[src/rtl/lsu_mem_ctrl.sv]
// Load/store unit: validates and issues one data-memory access at a time over a
// req/valid handshake, then aligns and extends returned load data for writeback.
module lsu_mem_ctrl #(
  parameter int unsigned TIMEOUT = 255
) (
  input  logic        clk,
  input  logic        rst_n,
  input  logic        Load,
  input  logic        Store,
  input  logic [2:0]  fun3,
  input  logic [31:0] addr,
  input  logic [31:0] store_data,
  output logic        dmem_req,
  output logic        dmem_we,
  output logic [31:0] dmem_addr,
  output logic [31:0] dmem_wdata,
  output logic [3:0]  dmem_wmask,
  input  logic        dmem_valid,
  input  logic [31:0] dmem_rdata,
  output logic [31:0] load_data,
  output logic        valid,
  output logic        load_control,
  output logic        stall,
  output logic        bus_err
);

  typedef enum logic [1:0] {S_IDLE, S_WAIT, S_WB} state_t;

  state_t      r_state;
  logic [2:0]  r_fun3;
  logic [1:0]  r_lo;
  logic [7:0]  r_count;

  logic        w_go;
  logic        w_fun3_ok;
  logic        w_align_ok;
  logic        w_accept;
  logic [3:0]  w_wmask;
  logic [31:0] w_wdata;
  logic [7:0]  w_byte;
  logic [15:0] w_half;
  logic [31:0] w_ext;

  // Store takes priority, so its stricter fun3 legality applies when both are high.
  assign w_go      = Load | Store;
  assign w_fun3_ok = Store ? (fun3 < 3'b011) : (fun3[1:0] != 2'b11);

  always_comb begin
    w_align_ok = 1'b1;
    w_wmask    = 4'b1111;
    w_wdata    = store_data;
    case (fun3[1:0])
      2'b00: begin
        w_wmask = 4'b0001 << addr[1:0];
        w_wdata = {4{store_data[7:0]}};
      end
      2'b01: begin
        w_align_ok = ~addr[0];
        w_wmask    = addr[1] ? 4'b1100 : 4'b0011;
        w_wdata    = {2{store_data[15:0]}};
      end
      default: w_align_ok = (addr[1:0] == 2'b00);
    endcase
  end

  assign w_accept = (r_state == S_IDLE) && w_go && w_fun3_ok && w_align_ok;
  assign stall    = rst_n && ((r_state != S_IDLE) || w_accept);

  always_comb begin
    w_byte = dmem_rdata[7:0];
    case (r_lo)
      2'b01:   w_byte = dmem_rdata[15:8];
      2'b10:   w_byte = dmem_rdata[23:16];
      2'b11:   w_byte = dmem_rdata[31:24];
      default: w_byte = dmem_rdata[7:0];
    endcase
    w_half = r_lo[1] ? dmem_rdata[31:16] : dmem_rdata[15:0];
    case (r_fun3)
      3'b000:  w_ext = {{24{w_byte[7]}}, w_byte};
      3'b100:  w_ext = {24'h0, w_byte};
      3'b001:  w_ext = {{16{w_half[15]}}, w_half};
      3'b101:  w_ext = {16'h0, w_half};
      default: w_ext = dmem_rdata;
    endcase
  end

  always_ff @(posedge clk or negedge rst_n) begin
    if (!rst_n) begin
      r_state      <= S_IDLE;
      r_fun3       <= 3'b000;
      r_lo         <= 2'b00;
      r_count      <= 8'h00;
      dmem_req     <= 1'b0;
      dmem_we      <= 1'b0;
      dmem_addr    <= 32'h0;
      dmem_wdata   <= 32'h0;
      dmem_wmask   <= 4'b0000;
      load_data    <= 32'h0;
      valid        <= 1'b0;
      load_control <= 1'b0;
      bus_err      <= 1'b0;
    end else begin
      load_control <= 1'b0;
      bus_err      <= 1'b0;
      case (r_state)
        S_IDLE: begin
          if (w_accept) begin
            dmem_req   <= 1'b1;
            dmem_we    <= Store;
            dmem_addr  <= {addr[31:2], 2'b00};
            dmem_wdata <= w_wdata;
            dmem_wmask <= Store ? w_wmask : 4'b0000;
            r_fun3     <= fun3;
            r_lo       <= addr[1:0];
            r_count    <= 8'h00;
            valid      <= 1'b1;
            r_state    <= S_WAIT;
          end else if (w_go) begin
            bus_err <= 1'b1;
          end
        end
        S_WAIT: begin
          if (dmem_valid) begin
            dmem_req <= 1'b0;
            if (!dmem_we) begin
              load_data    <= w_ext;
              load_control <= 1'b1;
              r_state      <= S_WB;
            end else begin
              valid   <= 1'b0;
              r_state <= S_IDLE;
            end
          end else if (r_count == 8'(TIMEOUT - 1)) begin
            // The access has held req for TIMEOUT cycles with no response.
            dmem_req <= 1'b0;
            bus_err  <= 1'b1;
            valid    <= 1'b0;
            r_state  <= S_IDLE;
          end else begin
            r_count <= r_count + 8'd1;
          end
        end
        S_WB: begin
          valid   <= 1'b0;
          r_state <= S_IDLE;
        end
        default: r_state <= S_IDLE;
      endcase
    end
  end

endmodule

[config.mk]
export PLATFORM = asap7
export DESIGN_NAME = lsu_mem_ctrl
export DESIGN_NICKNAME = d
export VERILOG_FILES = /design/src/rtl/lsu_mem_ctrl.sv
export SDC_FILE = /design/constraint.sdc
export NUM_CORES = 1
export LEC_CHECK = 0
export BUFFER_PORTS_ARGS = -buffer_cell BUFx2_ASAP7_75t_R
export CAP_MARGIN = 15
export CORE_MARGIN = 1
export CORE_UTILIZATION = 40
export CORNER = TC
export CTS_BUF_LIST = BUFx4_ASAP7_75t_R BUFx8_ASAP7_75t_R BUFx16f_ASAP7_75t_R
export CTS_CLUSTER_DIAMETER = 15
export DETAILED_ROUTE_END_ITERATION = 8
export PLACE_DENSITY_LB_ADDON = 0.05
export SYNTH_ARGS = -nofsm -noshare
export SYNTH_HDL_FRONTEND = slang
export SYNTH_SLANG_ARGS = --single-unit
[constraint.sdc]
# times in ps, capacitances in fF
create_clock -name clk -period 400 [get_ports clk]
set_clock_uncertainty 15 [all_clocks]
set_input_delay 20 -clock clk [delete_from_list [all_inputs] [get_ports clk]]
set_output_delay 20 -clock clk [all_outputs]
set_load 1 [all_outputs]
==> impl_metrics.tcl, run 1 <==
set metrics [dict create \
    gr-total-overflow 0 \
    grt_pass1_vias 8009 \
    core-area_um2 223 \
    timing.rr.start "r_state[1]" \
    cp_data_required_time_ps 471 \
    finalWeightedCongestion 0.552 \
    ys_types 32 \
    period_share_pct 96.3 \
    num_io_pins 210 \
    path_max_fanout 70 \
    power_uw 1860 \
    finalSetupTns_ps 0 \
    grt_setup_unrepaired "no" \
    grt_max_degree 119 \
    start_util_pct 40.8 \
    path_clk_slew_ps 14 \
    synth_xor_area_share_pct 0.705 \
    max-slew-margin-rel_pct 7.62 \
    synth_simple_gate_area_share_pct 15.4 \
    hold_start "store_data[5]" \
    hold_class "in -> reg" \
    clockBufferDepth 2 \
    start_kind "flip-flop" \
    peakVddDrop_mv 5.07 \
    vias 9129 \
    synth_fa_ha_area_share_pct 0 \
    power_density_nw_per_um2 12300 \
    clock_latency_ps 107 \
    cp.arrival_ps 456 \
    synthArstFlopShare_pct 100 \
    fmaxAchievable_mhz 2600 \
    synth_compound_area_share_pct 24.4 \
    crit_path_end_kind "flip-flop" \
    ant_nets 0 \
    setup_viol 0 \
    hpwlAfterDp_um 1630 \
    path_class "reg -> reg" \
    synth_comb_area_leader "compound AO/OA/AOI/OAI gates" \
    cts_inserted_buffers 17 \
    leakage_uw 0.121 \
    drc 0 \
    drv_slew 0 \
    die_w_um 17.1 \
    drt_iter0_drc 135 \
    synth_area_um2 91.0 \
    numPortBuffers 207 \
    holdPathStages 7 \
    die_h_um 17.1 \
    diodes 0 \
    clock-sinks 118 \
    hold_slack_ps 1.29 \
    synth_ff_type "DFFASRHQNx1" \
    vias_per_cell 5.92 \
    synthCells 652 \
    cts_root_buf "BUFx4" \
    avgRoutedWirePerCell_um 1.69 \
    hold_violations 0 \
    drv_cap 0 \
    die_area_um2 292 \
    rows 55 \
    ys_seq_elements 118 \
    area_delta_synth_final_pct 67.1 \
    synth_warnings 1 \
    r2r_cells 8 \
    drt_wl_total_um 2600 \
    nets 1524 \
    hold_end "dmem_wdata[13]" \
    drive_gt1_share_pct 58.5 \
    ff2ff_setup_slack_ps 15 \
    worstReg2RegEnd "dmem_wdata[28]" \
    grt_use_total_pct 10.1 \
    syn_area_per_cell_um2 0.140 \
    grt_pass1_wl_um 3800 \
    htreeDepth 4 \
    worst-slew-pin-transition_ps 296 \
    yosysSeqAreaShare_pct 49.2 \
    cts_tree "done" \
    drt_first_pass_iters 4 \
    status "complete, no violations" \
    fin_crit_ps 385 \
    fill_cells 1177 \
]
==> cells in the mapped netlist (8+ instances only) <==
cell,number,share of area (%)
NAND2x1,62,6.0
OA21x2,16,1.8
BUFx3,16,1.5
AO21x1,68,6.5
AND3x1,10,0.96
BUFx2,21,1.7
AOI22x1,26,4.2
AND2x2,62,6.0
OR3x1,8,0.77
DFFASRHQNx1,118,49
INVx1,125,6.0
OA211x2,37,4.7
AOI21x1,36,4.6
==> worst max-delay path, stage by stage, from the launching register on <==
cell         delay [ps]
DFFASRHQNx1          71
OA211x2              50
INVx2                14
NOR3x1               28
BUFx6f               43
OA211x2              65
BUFx2                21
AOI21x1              11
BUFx2                24
==> registers in the layout, summed over array words and instances (netlist names) <==
name	flops
dmem_wdata	32
load_data	32
dmem_addr	30
r_count	8
dmem_wmask	4
r_fun3	3
r_lo	2
r_state	2
bus_err	1
dmem_req	1
dmem_we	1
load_control	1
valid	1
==> where the power goes <==
group	switching, uW	leakage (uW)	internal, uW
Combinational	341	0.0907	424
Clock	190	0.00993	305
Sequential	85.7	0.0207	519
Total	616	0.121	1250
==> cells in the final DEF, fill, tap and decap left out, types with 8 or more instances in the layout <==
master       instances
BUFx3               11
OR3x1                8
OA21x2              16
BUFx2              657
TIEHIx1            118
BUFx16f             16
INVx1              125
OA211x2             37
AOI22x1             26
AO21x1              68
NAND2x1             62
AND3x1              10
AOI21x1             36
AND2x2              62
DFFASRHQNx1        118
==> metal layers <==
metal  wire length, um  vias to the layer above  global-route usage (%)
M3                1310                      566                    20.7
M1                   -                     3520                       -
M2                 903                     4906                    22.0
M5                 123                        2                    3.09
M4                 266                      135                    3.83
M6                   0                        0                       0
M7                   0                        -                       0
==> stage by stage <==
step	instance area (um2)	setup slack (ps)	utilization, %	instances
6_report	152	14.9	68.2	1543
5_1_grt	152	10.9	68.2	1543
4_1_cts	135	19.7	60.5	1308
3_5_place_dp	112	56.1	50.2	1055
3_3_place_gp	112	58.1	50.2	1055
2_1_floorplan	96.1	111	-	770
==> logic make-up (layout without fill, tap and decap cells) <==
group,count (synthesis),in the layout
AO/OA/AOI/OAI,200,200
XOR/XNOR,4,4
buffers and inverters,171,834
flip-flops,118,118
other,2,120
AND/OR/NAND/NOR,157,157
==> worst max-delay path by stage <==
stage,from,end,depth (start not counted)
after global placement,fun3[1],dmem_wdata[31],7
after floorplan,r_state[1],dmem_wdata[13],7
after detailed placement,r_state[1],dmem_wdata[28],6
after CTS,r_state[1],dmem_wdata[31],8
final,r_state[1],dmem_wdata[28],8
after global routing,r_state[1],dmem_wdata[28],8
==> cell type report <==
type	count	area [um2]	area share (%)
well taps	110	3.21	2.11
clock buffers	18	5.34	3.51
repair buffers	673	49.7	32.7
inverters	129	5.72	3.76
clock inverters	14	1.27	0.835
tie cells	120	5.25	3.45
flip-flops and latches	118	44.7	29.4
multi-input cells	361	36.8	24.2
==> what timing repair did <==
item                                   CTS  global route
endpoints found under the hold margin  234            82
hold buffers                           221           231
setup buffers                            0             4
setup endpoints to repair                0             1
Power figures use the tool's default switching activity.
==> inputs of run 2 (changes only) <==
CORE_UTILIZATION = 48   (was 40)
CTS_CLUSTER_SIZE = 8   (was not set)
==> impl_metrics.tcl, run 2 (synthesis gave the netlist of run 1 again) <==
set metrics [dict create \
    nets 1522 \
    layout.cells.most_common "BUFx2" \
    power_density_nw_per_um2 12400 \
    ff2ff_setup_slack_ps 49 \
    placed_cells 1050 \
    cts_tree "done" \
    peakVddDrop_mv 4.91 \
    comb_power_share_pct 41.0 \
    cts_inserted_buffers 17 \
    power_uw 1880 \
    cts_setup_buffers 0 \
    grt_pass1_vias 8064 \
    drv_slew 0 \
    avgRoutedWirePerCell_um 1.80 \
    drv_cap 0 \
    start_util_pct 49.1 \
    diodes 0 \
    clockPowerShare_pct 26.8 \
    setup_viol 0 \
    area_delta_synth_final_pct 66.9 \
    path_class "reg -> out" \
    clock_latency_ps 105 \
    p_sw_uw 615 \
    path_max_fanout 42 \
    worst_slack_ps 20.9 \
    drt_first_pass_iters 4 \
    gr-total-overflow 0 \
    hold_slack_ps -0.797 \
    htreeDepth 4 \
    fin_crit_ps 379 \
    numPortBuffers 207 \
    clock-sinks 118 \
    violations "negative hold slack" \
    final_cells 1531 \
    layout_common_cells "655 x BUFx2, 125 x INVx1, 118 x DFFASRHQNx1, 118 x TIEHIx1, 68 x AO21x1" \
    hpwlAfterDp_um 1630 \
    reg_top3 "dmem_wdata x32, load_data x32, dmem_addr x30" \
    path_clk_slew_ps 14 \
    cts_root_buf "BUFx4" \
    vias 9434 \
    max-slew-margin-rel_pct 34.4 \
    placed_area_um2 112 \
    hold_violations 4 \
    dp_slack_ps 93.4 \
    p_int_uw 1270 \
    vias_per_cell 6.16 \
    finalWeightedCongestion 0.593 \
    die_w_um 15.8 \
    drive_gt1_share_pct 58.6 \
    finalSetupTns_ps 0 \
    worst-slew-pin-transition_ps 210 \
    period_share_pct 94.8 \
    p_sw_share_pct 32.6 \
    crit_path_end_kind "output pin" \
    rows 50 \
    drt_iter0_drc 161 \
    core-area_um2 185 \
    drc 0 \
    cp_data_required_time_ps 365 \
    ant_nets 0 \
    leakage_uw 0.121 \
    start_kind "flip-flop" \
    fmaxAchievable_mhz 2640 \
    drt_wl_total_um 2750 \
    cp.arrival_ps 344 \
    seq_power_share_pct 32.2 \
    die_area_um2 249 \
    hold_class "in -> async" \
    status "complete, but fails checks" \
    die_h_um 15.8 \
    grt_setup_unrepaired "no" \
    fill_cells 797 \
    clockBufferDepth 2 \
    num_io_pins 210 \
    final_area_um2 152 \
    grt_pass1_wl_um 3870 \
    grt_use_total_pct 12.2 \
    grt_max_degree 81 \
]
run 2: cell count changes in the layout (fill, tap and decap cells not counted), sizes merged:
| cell | before | now |
|---|---|---|
| INV | 143 | 140 |
| BUF | 691 | 692 |
run 2: per-layer routing:
| metal | track usage [%] | vias up | wire length [um] |
|---|---|---|---|
| M1 | - | 3515 | - |
| M2 | 25.3 | 4980 | 832 |
| M3 | 24.9 | 790 | 1460 |
| M4 | 4.58 | 149 | 336 |
| M5 | 4.75 | 0 | 122 |
| M6 | 0 | 0 | 0 |
| M7 | 0 | - | 0 |
run 2: critical path, stage by stage (launching register included):
cell and delay, ps:
DFFASRHQNx1 60, OA211x2 44, INVx2 16, NOR3x2 25, BUFx6f 36, OA21x2 34
BUFx2 20
run 2: final timing paths:
path,start,end,cells after the start
max,r_state[1],stall,6
min,rst_n,r_count[1],7
max reg2reg,r_state[1],dmem_addr[8],9
min reg2reg,valid,valid,1
max in group asynchronous,rst_n,dmem_addr[6],7
min in group clk,store_data[5],dmem_wdata[21],7
run 2: final cells by class:
cell class,count,area [um2],area share [%]
timing repair buffer,671,49.4,32.6
sequential,118,44.7,29.5
multi-input combinational,361,36.9,24.3
clock buffer,21,5.93,3.91
inverter,129,5.72,3.76
tie,120,5.25,3.46
tap,100,2.92,1.92
clock inverter,11,0.889,0.586
run 2: power by group through the flow:
stage	registers, uW	logic [uW]	clock network [uW]
2_1_floorplan	597	373	0
3_3_place_gp	608	569	0
3_5_place_dp	611	575	0
4_1_cts	605	677	506
5_1_grt	614	810	520
6_report	607	772	504
run 2: metrics by stage:
stage                     utilization (%)  hold slack [ps]
after floorplan                         -            -16.2
after global placement               60.6             27.3
after detailed placement             60.6             28.3
after CTS                            72.9            -61.5
after global routing                 82.0            0.896
final                                82.0           -0.797
run 2: repair_timing:
action / in CTS / in global routing
resized for setup: 0 / 1
endpoints found under the setup margin: 0 / 1
hold buffers: 220 / 229
endpoints found under the hold margin: 201 / 81
==> inputs of run 3 (changes only) <==
clock period = 430 ps   (was 400 ps; I/O delays follow)
==> impl_metrics.tcl, run 3 (synthesis gave the netlist of run 1 again) <==
set metrics [dict create \
    hpwlAfterDp_um 1550 \
    cp.arrival_ps 377 \
    die_w_um 15.8 \
    cts_inserted_buffers 17 \
    hold_class "in -> reg" \
    hold_violations 2 \
    rows 50 \
    setup_viol 0 \
    num_io_pins 210 \
    drc 0 \
    drive_gt1_share_pct 58.1 \
    area_delta_synth_final_pct 65.6 \
    die_area_um2 249 \
    drv_slew 0 \
    reg_top3 "dmem_wdata x32, load_data x32, dmem_addr x30" \
    grt_max_degree 119 \
    finalSetupTns_ps 0 \
    final_area_um2 151 \
    multiInputGateArea_um2 36.8 \
    drt_first_pass_iters 4 \
    peakVddDrop_mv 4.03 \
    start_kind "flip-flop" \
    leakage_uw 0.120 \
    cts_tree "done" \
    hold_slack_ps -0.402 \
    grt_pass1_wl_um 3840 \
    vias 9390 \
    layout_common_cells "640 x BUFx2, 125 x INVx1, 118 x DFFASRHQNx1, 118 x TIEHIx1, 68 x AO21x1" \
    period_share_pct 96.3 \
    placed_area_um2 112 \
    path_class "reg -> out" \
    core-area_um2 185 \
    ant_nets 0 \
    drt_wl_total_um 2750 \
    clockBufferDepth 2 \
    avgRoutedWirePerCell_um 1.81 \
    cp_data_required_time_ps 394 \
    max-slew-margin-rel_pct 54.3 \
    vias_per_cell 6.19 \
    drt_iter0_drc 171 \
    grt_setup_unrepaired "no" \
    numPortBuffers 207 \
    htreeDepth 4 \
    power_density_nw_per_um2 11500 \
    gr-total-overflow 0 \
    regArea_um2 44.7 \
    cts_root_buf "BUFx4" \
    nets 1508 \
    crit_path_end_kind "output pin" \
    layout.cells.most_common "BUFx2" \
    power_uw 1740 \
    path_max_fanout 40 \
    fill_cells 800 \
    die_h_um 15.8 \
    grt_use_total_pct 12.0 \
    drv_cap 0 \
    grt_pass1_vias 7976 \
    worst-slew-pin-transition_ps 146 \
    clock_latency_ps 104 \
    status "complete, but fails checks" \
    finalWeightedCongestion 0.575 \
    start_util_pct 49.1 \
    fin_crit_ps 414 \
    clock-sinks 118 \
    violations "negative hold slack" \
    diodes 0 \
    path_clk_slew_ps 13 \
    fmaxAchievable_mhz 2420 \
]
## run 3: changes by cell type in the layout (fill, tap and decap cells not counted), moves of 2 or more
cell,before,now
BUFx2,655,640
BUFx4,1,6
INVx2,5,3
INVx3,3,8
INVx4,6,1
## run 3: metal layers
layer	share of wire, %	vias to the layer above	wire [um]	GRT usage, %
M3	53	757	1450	25.4
M5	5.1	0	139	4.22
M4	12	172	334	4.84
M2	30	4973	817	24.1
M7	0	-	0	0
M6	0	0	0	0
M1	-	3488	-	-
## run 3: cell type report
cell class | instances | area share [%]
timing repair buffer | 657 | 32.2
sequential | 118 | 29.7
multi-input combinational | 361 | 24.4
clock buffer | 24 | 4.04
inverter | 129 | 3.79
tie | 120 | 3.48
tap | 100 | 1.93
clock inverter | 8 | 0.397
## run 3: critical path, stage by stage (launching register included)
cell and delay [ps]:
DFFASRHQNx1 74, OA211x2 52, INVx2 14, NOR3x1 34, BUFx6f 43, OA21x2 34
BUFx2 20
## run 3: final timing paths
kind                                startpoint            end  slack, ps  cells past startpoint
worst max-delay path                r_state[1]          stall         16                      6
worst min-delay path            dmem_rdata[15]  load_data[15]       -0.4                      7
worst max register to register      r_state[1]  dmem_addr[12]         50                      9
worst min register to register   load_data[14]  load_data[14]         42                      1
max in group asynchronous                rst_n  dmem_wdata[7]        283                      8
min in group asynchronous                rst_n      r_fun3[0]          5                      7
## run 3: through the flow
step	utilization [%]	setup slack (ps)	std cells
floorplan	-	141	770
global placement	60.4	92.7	1045
detailed placement	60.4	86.3	1045
CTS	72.6	3.77	1295
global route	81.4	0.863	1517
finish	81.4	16.0	1517
## run 3: power breakdown
group | internal (uW) | total [uW] | leakage, uW | switching, uW
combinational | 387 | 712 | 0.0896 | 325
clock | 305 | 463 | 0.0100 | 157
sequential | 483 | 563 | 0.0207 | 80.9
## run 3: timing repair
action | in CTS | in global routing
hold buffers | 218 | 217
setup endpoints to repair | 0 | 1
endpoints found under the hold margin | 231 | 194
gates resized for setup | 0 | 0
setup buffers | 0 | 5
